--- src/rtl/uart_pkg.sv ---
// Shared definitions for the configurable UART receiver: parity modes,
// receiver state encoding and the clock divider helper.
package uart_pkg;

   localparam int PARITY_NONE = 0;
   localparam int PARITY_EVEN = 1;
   localparam int PARITY_ODD  = 2;

   typedef enum logic [2:0] {
      ST_IDLE,
      ST_START,
      ST_DATA,
      ST_PARITY,
      ST_STOP,
      ST_BREAK_WAIT
   } rx_state_e;

   // System clocks per oversample tick.
   function automatic int calc_div(input int clock_rate, input int baud_rate, input int oversample);
      return clock_rate / (baud_rate * oversample);
   endfunction

endpackage

--- src/rtl/uart_rx_fifo.sv ---
// Show-ahead output FIFO for received frames. The head entry is presented
// straight from the storage flops, so it stays put until it is popped.
module uart_rx_fifo #(
   parameter int WIDTH = 10,
   parameter int DEPTH = 4
) (
   input  logic             clk,
   input  logic             rst_n,
   input  logic             push,
   input  logic [WIDTH-1:0] push_data,
   input  logic             pop,
   output logic [WIDTH-1:0] pop_data,
   output logic             full,
   output logic             empty
);

   localparam int PTR_W = $clog2(DEPTH) + 1;

   logic [WIDTH-1:0] mem_q [DEPTH];
   logic [WIDTH-1:0] mem_d [DEPTH];
   logic [PTR_W-1:0] wr_ptr_q, wr_ptr_d;
   logic [PTR_W-1:0] rd_ptr_q, rd_ptr_d;
   logic             pop_en;
   logic             wr_en;

   assign empty    = (wr_ptr_q == rd_ptr_q);
   assign full     = (wr_ptr_q[PTR_W-1] != rd_ptr_q[PTR_W-1]) &&
                     (wr_ptr_q[PTR_W-2:0] == rd_ptr_q[PTR_W-2:0]);
   assign pop_en   = pop && !empty;
   assign wr_en    = push && (!full || pop_en);
   assign pop_data = mem_q[rd_ptr_q[PTR_W-2:0]];

   // Pointer advance and storage write; a write into a full FIFO is only
   // allowed when the head is leaving in the same cycle.
   always_comb begin
      mem_d    = mem_q;
      wr_ptr_d = wr_ptr_q;
      rd_ptr_d = rd_ptr_q;
      if (wr_en) begin
         mem_d[wr_ptr_q[PTR_W-2:0]] = push_data;
         wr_ptr_d = wr_ptr_q + PTR_W'(1);
      end
      if (pop_en) begin
         rd_ptr_d = rd_ptr_q + PTR_W'(1);
      end
   end

   // Storage and pointer registers, flushed on reset.
   always_ff @(posedge clk or negedge rst_n) begin
      if (!rst_n) begin
         for (int i = 0; i < DEPTH; i++) begin
            mem_q[i] <= '0;
         end
         wr_ptr_q <= '0;
         rd_ptr_q <= '0;
      end else begin
         mem_q    <= mem_d;
         wr_ptr_q <= wr_ptr_d;
         rd_ptr_q <= rd_ptr_d;
      end
   end

endmodule

--- src/rtl/uart_rx_cfg.sv ---
// Configurable UART receiver: input synchroniser with majority filter,
// oversample tick generator, frame FSM with parity/framing/break detection,
// and an output FIFO with valid/ready handshake.
module uart_rx_cfg
   import uart_pkg::*;
#(
   parameter int CLOCK_RATE = 100_000_000,
   parameter int BAUD_RATE  = 9600,
   parameter int DATA_BITS  = 8,
   parameter int PARITY     = 0,
   parameter int STOP_BITS  = 1,
   parameter int OVERSAMPLE = 16,
   parameter int FIFO_DEPTH = 4
) (
   input  logic                 clk,
   input  logic                 rst_n,
   input  logic                 rx,
   output logic [DATA_BITS-1:0] rx_data_out,
   output logic                 rx_parity_err,
   output logic                 rx_frame_err,
   output logic                 rx_valid_out,
   input  logic                 rx_ready_in,
   output logic                 rx_overrun,
   output logic                 rx_break,
   output logic                 rx_busy
);

   localparam int DIV    = calc_div(CLOCK_RATE, BAUD_RATE, OVERSAMPLE);
   localparam int DIV_W  = (DIV > 2) ? $clog2(DIV) : 1;
   localparam int SAMP_W = $clog2(OVERSAMPLE);
   localparam int BIT_W  = $clog2(DATA_BITS + 1);
   localparam int HALF   = OVERSAMPLE / 2 - 1;
   localparam int FIFO_W = DATA_BITS + 2;

   if (DIV < 2) begin : g_div_check
      $error("uart_rx_cfg: CLOCK_RATE/(BAUD_RATE*OVERSAMPLE) must be at least 2");
   end

   rx_state_e            state_q, state_d;
   logic [1:0]           sync_q, sync_d;
   logic [2:0]           maj_q, maj_d;
   logic [DIV_W-1:0]     div_cnt_q, div_cnt_d;
   logic [SAMP_W-1:0]    samp_cnt_q, samp_cnt_d;
   logic [BIT_W-1:0]     bit_cnt_q, bit_cnt_d;
   logic [DATA_BITS-1:0] data_q, data_d;
   logic                 pbit_q, pbit_d;
   logic                 ferr_q, ferr_d;
   logic                 allz_q, allz_d;
   logic                 break_q, break_d;
   logic                 overrun_q, overrun_d;

   logic                 line;
   logic                 tick;
   logic                 mid_bit;
   logic                 perr;
   logic                 push;
   logic [FIFO_W-1:0]    push_data;
   logic [FIFO_W-1:0]    head;
   logic                 fifo_full;
   logic                 fifo_empty;
   logic                 pop;

   assign line    = (maj_q[0] & maj_q[1]) | (maj_q[0] & maj_q[2]) | (maj_q[1] & maj_q[2]);
   assign tick    = (div_cnt_q == DIV_W'(DIV - 1));
   assign mid_bit = tick && (samp_cnt_q == SAMP_W'(OVERSAMPLE - 1));
   assign perr    = (PARITY == PARITY_NONE) ? 1'b0 :
                    ((^{data_q, pbit_q}) ^ (PARITY == PARITY_ODD));
   assign pop     = rx_valid_out && rx_ready_in;

   // Two-flop synchroniser followed by a three-sample history for the majority vote.
   always_comb begin
      sync_d = {sync_q[0], rx};
      maj_d  = {maj_q[1:0], sync_q[1]};
   end

   // Frame sequencing: start validation, data shift, parity, stop and break handling.
   always_comb begin
      state_d    = state_q;
      div_cnt_d  = tick ? '0 : div_cnt_q + DIV_W'(1);
      samp_cnt_d = mid_bit ? '0 : (tick ? samp_cnt_q + SAMP_W'(1) : samp_cnt_q);
      bit_cnt_d  = bit_cnt_q;
      data_d     = data_q;
      pbit_d     = pbit_q;
      ferr_d     = ferr_q;
      allz_d     = allz_q;
      break_d    = 1'b0;
      push       = 1'b0;
      push_data  = {ferr_q, perr, data_q};
      case (state_q)
         ST_IDLE: begin
            div_cnt_d  = '0;
            samp_cnt_d = '0;
            bit_cnt_d  = '0;
            pbit_d     = 1'b0;
            ferr_d     = 1'b0;
            allz_d     = 1'b1;
            if (!line) begin
               state_d = ST_START;
            end
         end
         ST_START: begin
            if (tick && (samp_cnt_q == SAMP_W'(HALF))) begin
               samp_cnt_d = '0;
               state_d    = line ? ST_IDLE : ST_DATA;
            end
         end
         ST_DATA: begin
            if (mid_bit) begin
               data_d = {line, data_q[DATA_BITS-1:1]};
               if (bit_cnt_q == BIT_W'(DATA_BITS - 1)) begin
                  bit_cnt_d = '0;
                  state_d   = (PARITY != PARITY_NONE) ? ST_PARITY : ST_STOP;
               end else begin
                  bit_cnt_d = bit_cnt_q + BIT_W'(1);
               end
            end
         end
         ST_PARITY: begin
            if (mid_bit) begin
               pbit_d  = line;
               state_d = ST_STOP;
            end
         end
         ST_STOP: begin
            if (mid_bit) begin
               ferr_d = ferr_q | ~line;
               allz_d = allz_q & ~line;
               if (bit_cnt_q == BIT_W'(STOP_BITS - 1)) begin
                  bit_cnt_d = '0;
                  if ((data_q == '0) && allz_d && ((PARITY == PARITY_NONE) || !pbit_q)) begin
                     break_d = 1'b1;
                     state_d = ST_BREAK_WAIT;
                  end else begin
                     push      = 1'b1;
                     push_data = {ferr_d, perr, data_q};
                     state_d   = ST_IDLE;
                  end
               end else begin
                  bit_cnt_d = bit_cnt_q + BIT_W'(1);
               end
            end
         end
         ST_BREAK_WAIT: begin
            if (line) begin
               state_d = ST_IDLE;
            end
         end
         default: begin
            state_d = ST_IDLE;
         end
      endcase
   end

   // A completed frame is lost only when the FIFO is full and nothing leaves this cycle.
   always_comb begin
      overrun_d = push && fifo_full && !pop;
   end

   // All receiver state registers; the line history resets to idle-high.
   always_ff @(posedge clk or negedge rst_n) begin
      if (!rst_n) begin
         state_q    <= ST_IDLE;
         sync_q     <= 2'b11;
         maj_q      <= 3'b111;
         div_cnt_q  <= '0;
         samp_cnt_q <= '0;
         bit_cnt_q  <= '0;
         data_q     <= '0;
         pbit_q     <= 1'b0;
         ferr_q     <= 1'b0;
         allz_q     <= 1'b1;
         break_q    <= 1'b0;
         overrun_q  <= 1'b0;
      end else begin
         state_q    <= state_d;
         sync_q     <= sync_d;
         maj_q      <= maj_d;
         div_cnt_q  <= div_cnt_d;
         samp_cnt_q <= samp_cnt_d;
         bit_cnt_q  <= bit_cnt_d;
         data_q     <= data_d;
         pbit_q     <= pbit_d;
         ferr_q     <= ferr_d;
         allz_q     <= allz_d;
         break_q    <= break_d;
         overrun_q  <= overrun_d;
      end
   end

   uart_rx_fifo #(
      .WIDTH (FIFO_W),
      .DEPTH (FIFO_DEPTH)
   ) u_fifo (
      .clk       (clk),
      .rst_n     (rst_n),
      .push      (push),
      .push_data (push_data),
      .pop       (pop),
      .pop_data  (head),
      .full      (fifo_full),
      .empty     (fifo_empty)
   );

   assign rx_data_out   = head[DATA_BITS-1:0];
   assign rx_parity_err = head[DATA_BITS];
   assign rx_frame_err  = head[DATA_BITS+1];
   assign rx_valid_out  = !fifo_empty;
   assign rx_overrun    = overrun_q;
   assign rx_break      = break_q;
   assign rx_busy       = (state_q != ST_IDLE);

endmodule

--- config.mk ---
export PLATFORM = asap7
export DESIGN_NAME = uart_rx_cfg
export DESIGN_NICKNAME = d
export VERILOG_FILES = /design/src/rtl/uart_pkg.sv /design/src/rtl/uart_rx_fifo.sv /design/src/rtl/uart_rx_cfg.sv
export SDC_FILE = /design/constraint.sdc
export NUM_CORES = 1
export LEC_CHECK = 0
export BUFFER_PORTS_ARGS = -buffer_cell BUFx2_ASAP7_75t_R
export CELL_PAD_IN_SITES_DETAIL_PLACEMENT = 2
export CELL_PAD_IN_SITES_GLOBAL_PLACEMENT = 2
export CORE_ASPECT_RATIO = 0.75
export CORE_MARGIN = 2
export CORE_UTILIZATION = 39
export CORNER = BC
export CTS_CLUSTER_SIZE = 28
export DETAILED_ROUTE_END_ITERATION = 16
export PLACE_DENSITY = 0.75
export SYNTH_ARGS = -nofsm -noshare
export SYNTH_HDL_FRONTEND = slang
export SYNTH_SLANG_ARGS = --single-unit
--- constraint.sdc ---
# times in ps, capacitances in fF
create_clock -name clk -period 220 [get_ports clk]
set_input_delay 55 -clock clk [delete_from_list [all_inputs] [get_ports clk]]
set_output_delay 55 -clock clk [all_outputs]
set_load 0.5 [all_outputs]
; Word level (Yosys, flattened, before mapping)
; Cells that the tools add are included.
; W data, S select, Z words.
[word_totals]
register_bits = 84
inputBits = 4
output_inout_bits = 14
elab_cells = 123
[op_classes]
n_addsub = 5
order_cmp = 3
n_eq_ne = 20
muxes = 44
bitwise_logic = 10
n_reduce_logical = 24
[ops]
columns = cell, count
row1 = $mux W10, 9
row2 = $bwmux W40, 1
row3 = $mux W4, 7
row4 = $mux W3, 9
row5 = $bmux W10 S2, 1
row6 = $demux W10 S2, 1
row7 = $pmux W3 S6, 1
row8 = $ne A2 B2 Y1 const B, 8
row9 = $pmux W4 S3, 1
row10 = $add A10 B1 Y10 const B, 1
row11 = $eq A10 B10 Y1 const B, 1
row12 = $logic_and A1 B1 Y1, 10
row13 = $mux W1, 10
row14 = $add A4 B1 Y4 const B, 2
row15 = $eq A4 B3 Y1 const B, 2
row16 = $logic_not A8 Y1, 1
row17 = $pmux W4 S2, 1
row18 = $reduce_and A8 Y1, 1
row19 = $add A3 B1 Y3 const B, 2
row20 = $eq A3 B2 Y1 const B, 2
row21 = $eq A3 B3 Y1 const B, 2
row22 = $ge A3 B3 Y1 const B, 2
row23 = $not A2 Y3, 2
row24 = $reduce_bool A3 Y1, 2
row25 = other kinds (18), 27

; Longest topological paths before layout
; Gate-level depths: netlist of the first run.
[depth]
word_depth = 12
depth_mapped = 9

; By module
; A second synthesis of the first run with hierarchy kept.
[hier_totals]
cells_unflattened = 491
hier_area_um2 = 68.613
[by_module_without_submodules]
columns = mod, instances, cells_each, area_each_um2, seq_area_each_um2
row1 = uart_rx_fifo, 1, 272, 37.821, 17.438
row2 = uart_rx_cfg, 1, 219, 30.793, 14.405

; Worst setup path after synthesis of the first run
; No wires, ideal clock.
[synth_path]
kind = register -> register
start = register samp_cnt_q[1]
end = register u_fifo.mem_q[10] (netlist bit)
setup_ps = 15.1
arrival_ps = 225.1
setup_slack_ps = -20.1
path_stages_with_launch = 8
n_path_buf = 1
synth_period_minus_slack_ps = 240.1
path_cell_list = DFFASRHQNx1 -> OR3x1 -> OR4x1 -> OR4x1 -> OR5x1 -> OR3x1 -> BUFx6f -> AOI21x1
[synth_via]
elab_chain_cells = 5
word_cells_on_any_way = 8
classes_between = eq/ne (1) / mux (5) / reduce/logical (2)
[synth_lines]
columns = item, line_no
row1 = start: declaration, uart_rx_cfg.sv:43  ; logic [SAMP_W-1:0] samp_cnt_q, samp_cnt_d;
row2 = start signal: assignment, uart_rx_cfg.sv:179  ; samp_cnt_q <= samp_cnt_d;
row3 = $eq A4 B4 Y1 (*), uart_rx_cfg.sv:65  ; assign mid_bit = tick && (samp_cnt_q == SAMP_W'(OVERSAMPLE - 1));
row4 = $logic_and A1 B1 Y1 (*), uart_rx_cfg.sv:65
row5 = $mux W10 / $mux W1 (equally long branches), uart_rx_cfg.sv:125  ; if (mid_bit) begin
row6 = $mux W10 / $mux W1 (equally long branches), uart_rx_cfg.sv:89  ; case (state_q)
row7 = $bwmux W40 / $logic_and A1 B1 Y1 (equally long branches), "uart_rx_fifo.sv:40, uart_rx_fifo.sv:30"
row8 = end signal: assignment, uart_rx_fifo.sv:57  ; mem_q <= mem_d;
row9 = end: declaration, uart_rx_fifo.sv:19  ; logic [WIDTH-1:0] mem_q [DEPTH];
; Mark *: on every way between the ends. The rest lies on a longest branch, timed or not.
; A chain may end at the register's enable or synchronous reset.

; Worst setup path after layout of the first run
[layout_path]
start = register u_fifo.rd_ptr_q[1]
end = output port rx_frame_err
[layout_via]
elab_chain_cells = 4
[layout_lines]
columns = item, line_no
row1 = start: declaration, uart_rx_fifo.sv:22  ; logic [PTR_W-1:0] rd_ptr_q, rd_ptr_d;
row2 = start signal: assignment, uart_rx_fifo.sv:59  ; rd_ptr_q <= rd_ptr_d;
row3 = $not A2 Y3 (not written as such), uart_rx_fifo.sv:31  ; assign pop_data = mem_q[rd_ptr_q[PTR_W-2:0]];
row4 = $bmux W10 S2, uart_rx_fifo.sv:31
row5 = $mux W10 (not written as such) (2 in series), uart_rx_fifo.sv:31
row6 = end: declaration, uart_rx_cfg.sv:20  ; output logic rx_frame_err,
; No other way between the ends. The select of a mux whose other input is x is not followed.

==> results of run 1 <==
-- registers in the layout (all words and copies together), names as in the netlist --
name / cells
rx_break: 1
u_fifo.mem_q: 36
allz_q: 1
u_fifo.wr_ptr_q: 3
samp_cnt_q: 4
maj_q: 3
data_q: 8
u_fifo.rd_ptr_q: 3
bit_cnt_q: 4
sync_q: 2
rx_overrun: 1
div_cnt_q: 10
ferr_q: 1
state_q: 3
-- Yosys cell counts (6+ instances only) --
| library cell | instances | area [sq um] |
|---|---|---|
| OR3x1 | 14 | 1.22 |
| XNOR2x2 | 9 | 1.44 |
| BUFx2 | 21 | 1.53 |
| DFFASRHQNx1 | 80 | 30.3 |
| NAND2x1 | 43 | 3.76 |
| AND3x1 | 26 | 2.27 |
| OR4x1 | 6 | 0.612 |
| OA21x2 | 24 | 2.45 |
| AND2x2 | 31 | 2.71 |
| NOR2x1 | 18 | 1.57 |
| INVx1 | 49 | 2.14 |
| AND4x1 | 8 | 0.816 |
| AOI21x1 | 29 | 3.38 |
| AND5x1 | 9 | 1.05 |
| OA211x2 | 11 | 1.28 |
| AO21x1 | 28 | 2.45 |
-- logic make-up (layout without fill, tap and decap cells) --
group	Yosys count	in the layout	share of synthesized area [%]
other cells	2	81	0.139
buf+inv	75	166	6.82
fa+ha+maj	3	3	0.627
xor+xnor	10	10	2.55
simple gates	168	168	24.8
compound gates	98	98	16.8
flops	80	80	48.3
-- routing by layer --
metal  vias to the layer above  part of all wire (%)  GRT usage, %
M1                        1713                     -             -
M2                        2788                    45          18.5
M3                         201                    47          13.1
M4                          25                   6.9          1.85
M5                           0                   1.2          1.30
M6                           0                     0             0
M7                           -                     0             0
-- worst reg2reg max path: stages, from the launching register on --
cell,delay (ps)
DFFASRHQNx1,45
OR3x1,25
OR4x1,26
OR4x1,26
OR5x1,41
OR3x1,29
BUFx3,20
AOI21x1,10
-- final timing paths --
path,start,to,slack [ps],cells after the start
max reg2reg,samp_cnt_q[0],u_fifo.mem_q[20],-14,7
min in group clk,rx,sync_q[0],15,2
min,rst_n,state_q[2],13,1
max,u_fifo.rd_ptr_q[1],rx_frame_err,-27,6
min reg2reg,sync_q[1],maj_q[0],31,1
max in group asynchronous,rst_n,u_fifo.mem_q[24],142,2
-- stage by stage --
step / worst slack [ps] / total power [mW] / utilization [%]
after floorplan: -12.5 / 0.699 / -
after global placement: -7.52 / 0.813 / 46.4
after detailed placement: -8.59 / 0.817 / 46.4
after CTS: -26.9 / 1.33 / 49.7
after global routing: -36.8 / 1.38 / 50.6
final: -27.3 / 1.33 / 50.6
-- layout make-up --
| cell class | count | area (sq um) | share of cell area, % |
|---|---|---|---|
| Clock buffer | 15 | 1.88 | 2.36 |
| Sequential cell | 80 | 30.3 | 38.0 |
| Multi-Input combinational cell | 279 | 29.5 | 37.0 |
| Clock inverter | 1 | 0.0729 | 0.0914 |
| Timing Repair Buffer | 101 | 9.90 | 12.4 |
| Inverter | 49 | 2.19 | 2.74 |
| Tie cell | 81 | 3.54 | 4.44 |
| Tap cell | 80 | 2.33 | 2.93 |
-- power by group --
group | switching, mW | total (mW) | internal [mW]
clock network | 0.194 | 0.407 | 0.213
logic | 0.242 | 0.533 | 0.291
registers | 0.00919 | 0.394 | 0.385
total | 0.445 | 1.33 | 0.889
-- what timing repair did --
action | 4_1_cts | 5_1_grt
hold endpoints to repair | 0 | 1
resized for setup | 36 | 8
pin swaps | 9 | 22
setup endpoints to repair | 50 | 54
hold buffers | 0 | 1
cloned | 5 | 1
setup buffers | 11 | 12
==> flow_summary.ini, run 1 <==
[setup_path]
path_delay_family = buffers and inverters
cp.arrival_ps = 192
crit_buf_inv = 3
cp-start-kind = register
cpMaxStageDelayCell = DFFASRHQNx1
crit_path_end_kind = primary output
critPathMaxStageDelay_ps = 44
criticalPathCategory = reg2out
required_ps = 165
crit_fanout = 5
path_cells = BUFx6f, BUFx12f, NAND2x1, OA211x2, AO21x1, BUFx3

[synthesis]
yosysUniqueCellTypes = 33
synth-main-ff-cell = DFFASRHQNx1
yosys_warnings = 1
syn-instance-count = 436
netlist_area_sq_um = 62.8
ys_async_sr_fraction_pct = 100
avgSynthCellArea_sq_um = 0.144
ys_seq_area_share_pct = 48.3
ys_seq_elements = 80

[floorplan]
die_x_um = 18.7
die_h_um = 15.0
io_pins = 18
num_rows = 40
initial_core_util_pct = 39.9
dieArea_sq_um = 280
core_sq_um = 157

[timing]
drv_slew = 0
fmax_mhz = 4040
setup_tns_ps = -473
setup_viol = 29
setup_slack_ps = -27.3
fin_skew_ps = 3.09
fin_crit_sh_pct = 112
whs_ps = 13.1
fin_crit_ps = 247
tightest_slew_ps = 87.3
rsz0062_at_grt = true
slew_headroom_pct = 72.7
finalHoldViolCount = 0

[final_layout]
area_growth_pct = 27.0
mostFrequentLayoutCells = DFFASRHQNx1, TIEHIx1, BUFx3, INVx1, NAND2x1
fin_cells = 686
final_area_sq_um = 79.8
nFillCells = 1032
num_antenna_cells = 0
final_layout_size_suffix_gt1_share_pct = 35.8
final_nets = 605

[place]
gp_congestion = 0.566
place_inst = 643
dpl_cell_area_sq_um = 73.0
port_buffers = 16
dp_hpwl_um = 1140

[route]
totalWireLength_um = 1620
via_count = 4727
dr_wl_m3_um = 765
m2_length_um = 727
drtPass1Iterations = 4
first_iter_violations = 110
post-route-drc-count = 0
wl_per_cell_um = 2.37
route.m4.wl_um = 112
avgViaCountPerCell = 6.89
ant_nets = 0

[global_routing]
grt_max_degree = 26
grt_pass1_vias = 4437
grt_pass1_wl_um = 2510
grt_use_total_pct = 7.11
overflow = 0

[clocking]
cts_sinks = 80
tritoncts = built
cts_buffer_depth = 2
cts_made_buffers = 9
clock-root-buffer = BUFx4
htreeDepth = 3
cts.clk_slew.worst_paths_ps = 19
clock_latency_ps = 49

[power_and_ir_drop]
vdd_ir_drop_max_v = 0.00575
leakagePower_nw = 50.4
p_per_area_mw_per_mm2 = 16700

[outcome]
status = finished, violations left
violations = setup timing

[min_path]
hold_class = in2async

[run]
drv_cap = 0
Note: power is estimated with default switching activity, not from simulation.
==> run 2, diff against run 1 <==
CTS_BUF_LIST = BUFx8_ASAP7_75t_R BUFx16f_ASAP7_75t_R   (was not set)
==> flow_summary.ini, run 2 (synthesis gave the netlist of run 1 again) <==
[outcome]
status = finished, violations left
violations = setup timing

[setup_path]
crit_path_end_kind = primary output
cp.arrival_ps = 184
cp-start-kind = register
required_ps = 165
criticalPathCategory = reg2out
crit_fanout = 5

[floorplan]
core_sq_um = 157
initial_core_util_pct = 39.9
die_x_um = 18.7
dieArea_sq_um = 280
num_rows = 40
io_pins = 18
die_h_um = 15.0

[final_layout]
fin_cells = 684
largest_register_ffs = 36
final_layout_size_suffix_gt1_share_pct = 35.4
mostFrequentLayoutCells = DFFASRHQNx1, TIEHIx1, BUFx3, INVx1, NAND2x1
top_regs = u_fifo.mem_q (36), div_cnt_q (10), data_q (8)
num_antenna_cells = 0
final_nets = 603
area_growth_pct = 27.1
top_register = u_fifo.mem_q

[route]
ant_nets = 0
totalWireLength_um = 1630
first_iter_violations = 89
drtPass1Iterations = 4
via_count = 4702
wl_per_cell_um = 2.38
post-route-drc-count = 0
avgViaCountPerCell = 6.87

[global_routing]
grt_max_degree = 26
grt_pass1_vias = 4416
grt_pass1_wl_um = 2490
grt_use_total_pct = 7.04
overflow = 0

[clocking]
cts_sinks = 80
tritoncts = built
clock_latency_ps = 41
cts_made_buffers = 9
cts_hold_buf = 0
cts.clk_slew.worst_paths_ps = 13
htreeDepth = 3
clock-root-buffer = BUFx8
cts_buffer_depth = 2

[timing]
setup_slack_ps = -18.6
slew_headroom_pct = 74.9
setup_viol = 29
fin_skew_ps = 2.54
drv_slew = 0
fin_crit_ps = 239
fmax_mhz = 4190
finalHoldViolCount = 0
setup_tns_ps = -372
fin_crit_sh_pct = 108
tightest_slew_ps = 80.3
rsz0062_at_grt = true

[place]
gp_congestion = 0.566
dp_hpwl_um = 1140
place_inst = 643
place_ws_ps = -8.59
port_buffers = 16

[power_and_ir_drop]
power_mw = 1.36
leakagePower_nw = 50.3
vdd_ir_drop_max_v = 0.00532
p_per_area_mw_per_mm2 = 17000

[run]
drv_cap = 0

[min_path]
hold_class = in2reg
## run 2: critical path, stage by stage (launching register included)
cell and delay [ps]:
DFFASRHQNx1 43, BUFx6f 18, BUFx12f 15, NAND2x1 6, OA211x2 25, AO21x1 19
BUFx3 14
## run 2: metrics by stage
step | hold slack, ps | utilization (%) | cell area [sq um]
CTS | 10.4 | 49.6 | 78.1
floorplan | 29.2 | - | 66.5
detailed placement | 31.7 | 46.4 | 73.0
global route | 9.62 | 50.7 | 79.9
global placement | 31.3 | 46.4 | 73.0
finish | 12.4 | 50.7 | 79.9
## run 2: final timing paths
path / start / endpoint / depth (start not counted) / slack (ps)
min: rx / sync_q[0] / 1 / 12
min in group asynchronous: rst_n / state_q[2] / 1 / 23
max: u_fifo.rd_ptr_q[1] / rx_frame_err / 6 / -19
min reg2reg: sync_q[1] / maj_q[0] / 1 / 31
max in group asynchronous: rst_n / u_fifo.mem_q[10] / 2 / 134
max reg2reg: samp_cnt_q[0] / u_fifo.mem_q[20] / 7 / -14
## run 2: per-layer routing
layer / global-route usage (%) / vias to the layer above / part of all wire (%) / wire [um]
M3: 13.2 / 213 / 48 / 774
M4: 1.85 / 21 / 7.3 / 119
M1: - / 1709 / - / -
M5: 1.13 / 0 / 1.2 / 19
M7: 0 / - / 0 / 0
M2: 18.2 / 2759 / 44 / 715
M6: 0 / 0 / 0 / 0
## run 2: area by class of cell
class | instances | area [sq um]
inverter | 49 | 2.17
tie | 81 | 3.54
clock buffer | 11 | 1.92
multi-input combinational | 279 | 29.5
timing repair buffer | 99 | 9.74
sequential | 80 | 30.3
fill | 1032 | 77.6
clock inverter | 5 | 0.277
tap | 80 | 2.33
## run 2: what timing repair did
action / in CTS / in global routing
resized for setup: 35 / 10
pin swaps: 8 / 17
setup buffers: 7 / 15
setup endpoints to repair: 50 / 53
gates cloned: 5 / 1
## run 2: power by group
part | internal, mW | total, mW | switching, mW
clock | 0.232 | 0.432 | 0.199
combinational | 0.291 | 0.532 | 0.241
sequential | 0.387 | 0.396 | 0.00915
total | 0.911 | 1.36 | 0.449
==> run 3, diff against run 2 <==
--- a/config.mk
+++ b/config.mk
@@ -17,4 +17,5 @@
 export DETAILED_ROUTE_END_ITERATION = 16
 export PLACE_DENSITY = 0.75
+export SETUP_SLACK_MARGIN = 40.0
 export SYNTH_ARGS = -nofsm -noshare
 export SYNTH_HDL_FRONTEND = slang
==> constraint.sdc (replaced) <==
# times in ps, capacitances in fF
create_clock -name clk -period 220 [get_ports clk]
set_input_delay 22 -clock clk [delete_from_list [all_inputs] [get_ports clk]]
set_output_delay 22 -clock clk [all_outputs]
set_load 0.5 [all_outputs]
==> flow_summary.ini, run 3 (synthesis gave the netlist of run 1 again) <==
[outcome]
violations = setup timing
status = finished, violations left

[timing]
fin_crit_ps = 235
slew_headroom_pct = 69.3
finalHoldViolCount = 0
setup_tns_ps = -215
tightest_slew_ps = 98.2
rsz0062_at_grt = true
setup_slack_ps = -14.6
whs_ps = 2.07
fin_crit_sh_pct = 107
fmax_mhz = 4260
setup_viol = 18
fin_skew_ps = 2.64
drv_slew = 0

[final_layout]
area_growth_pct = 30.1
final_nets = 615
largest_register_ffs = 36
mostFrequentLayoutCells = DFFASRHQNx1, TIEHIx1, BUFx3, INVx1, NAND2x1
nFillCells = 1004
final_layout_size_suffix_gt1_share_pct = 37.2
top_register = u_fifo.mem_q
top_regs = u_fifo.mem_q (36), div_cnt_q (10), data_q (8)
fin_cells = 696
final_util_pct = 51.9
final_area_sq_um = 81.7
num_antenna_cells = 0

[clocking]
tritoncts = built
cts_buffer_depth = 2
cts_sinks = 80
htreeDepth = 3
clock_latency_ps = 42
cts_made_buffers = 9
cts.clk_slew.worst_paths_ps = 14
clock-root-buffer = BUFx8

[setup_path]
crit_fanout = 9
crit_path_end_kind = register
cp.arrival_ps = 262
path_delay_family = simple AND/OR/NAND/NOR gates
critPathMaxStageDelay_ps = 45
crit_buf_inv = 1
path_cells = OR3x1, OR4x1, OR4x1, OR5x1, OR3x1, BUFx6f, AOI21x1
criticalPathCategory = reg2reg
cp-start-kind = register
cpMaxStageDelayCell = DFFASRHQNx1
required_ps = 247

[global_routing]
grt_max_degree = 23
grt_pass1_vias = 4511
grt_pass1_wl_um = 2470
overflow = 0
grt_use_total_pct = 6.97

[run]
drv_cap = 0

[route]
route.m4.wl_um = 121
drtPass1Iterations = 3
first_iter_violations = 90
wl_per_cell_um = 2.32
avgViaCountPerCell = 6.80
ant_nets = 0
dr_wl_m3_um = 806
via_count = 4730
post-route-drc-count = 0
totalWireLength_um = 1610
m2_length_um = 665

[floorplan]
die_x_um = 18.7
io_pins = 18
core_sq_um = 157
die_h_um = 15.0
num_rows = 40
initial_core_util_pct = 39.9
dieArea_sq_um = 280

[power_and_ir_drop]
p_per_area_mw_per_mm2 = 16700
leakagePower_nw = 54.1
vdd_ir_drop_max_v = 0.00427
power_mw = 1.36

[place]
port_buffers = 16
place_inst = 637
dpl_cell_area_sq_um = 72.6
dp_hpwl_um = 1090
gp_congestion = 0.565
place_ws_ps = -9.34

[min_path]
hold_class = in2async
## run 3: cell count changes in the layout (fill, tap and decap cells not counted), sizes merged
cell / previous run / this run
BUF: 110 / 123
INV: 54 / 53
## run 3: final cells by class
| cell class | count | area (sq um) | area share [%] |
|---|---|---|---|
| sequential | 80 | 30.3 | 37.1 |
| multi-input combinational | 279 | 29.7 | 36.4 |
| timing repair buffer | 111 | 11.3 | 13.8 |
| tie | 81 | 3.54 | 4.33 |
| tap | 80 | 2.33 | 2.85 |
| inverter | 49 | 2.22 | 2.71 |
| clock buffer | 12 | 2.10 | 2.57 |
| clock inverter | 4 | 0.233 | 0.285 |
## run 3: power breakdown
part	internal [mW]	switching [mW]
Combinational	0.281	0.230
Sequential	0.387	0.0121
Clock	0.252	0.200
## run 3: final timing paths
| path | cells past startpoint | slack [ps] | to | from |
|---|---|---|---|---|
| setup / recovery | 7 | -15 | u_fifo.mem_q[27] | samp_cnt_q[2] |
| hold / removal | 2 | 2 | data_q[7] | rst_n |
| max in group asynchronous | 3 | 150 | u_fifo.mem_q[21] | rst_n |
| min in group clk | 3 | 3 | sync_q[0] | rx |
| setup reg to reg | 7 | -15 | u_fifo.mem_q[27] | samp_cnt_q[2] |
| hold reg to reg | 1 | 30 | sync_q[1] | sync_q[0] |
## run 3: per-layer routing
| metal | GRT usage (%) | share of wire (%) |
|---|---|---|
| M7 | 0 | 0 |
| M6 | 0 | 0 |
| M5 | 1.25 | 1.2 |
| M4 | 2.27 | 7.5 |
| M3 | 13.9 | 50 |
| M2 | 16.5 | 41 |
## run 3: repair_timing
action | 4_1_cts | 5_1_grt
gates cloned | 3 | 0
hold buffers | 4 | 0
endpoints found under the hold margin | 14 | 0
setup buffers | 29 | 7
gates resized for setup | 57 | 8
endpoints found under the setup margin | 77 | 80
pin swaps | 24 | 13
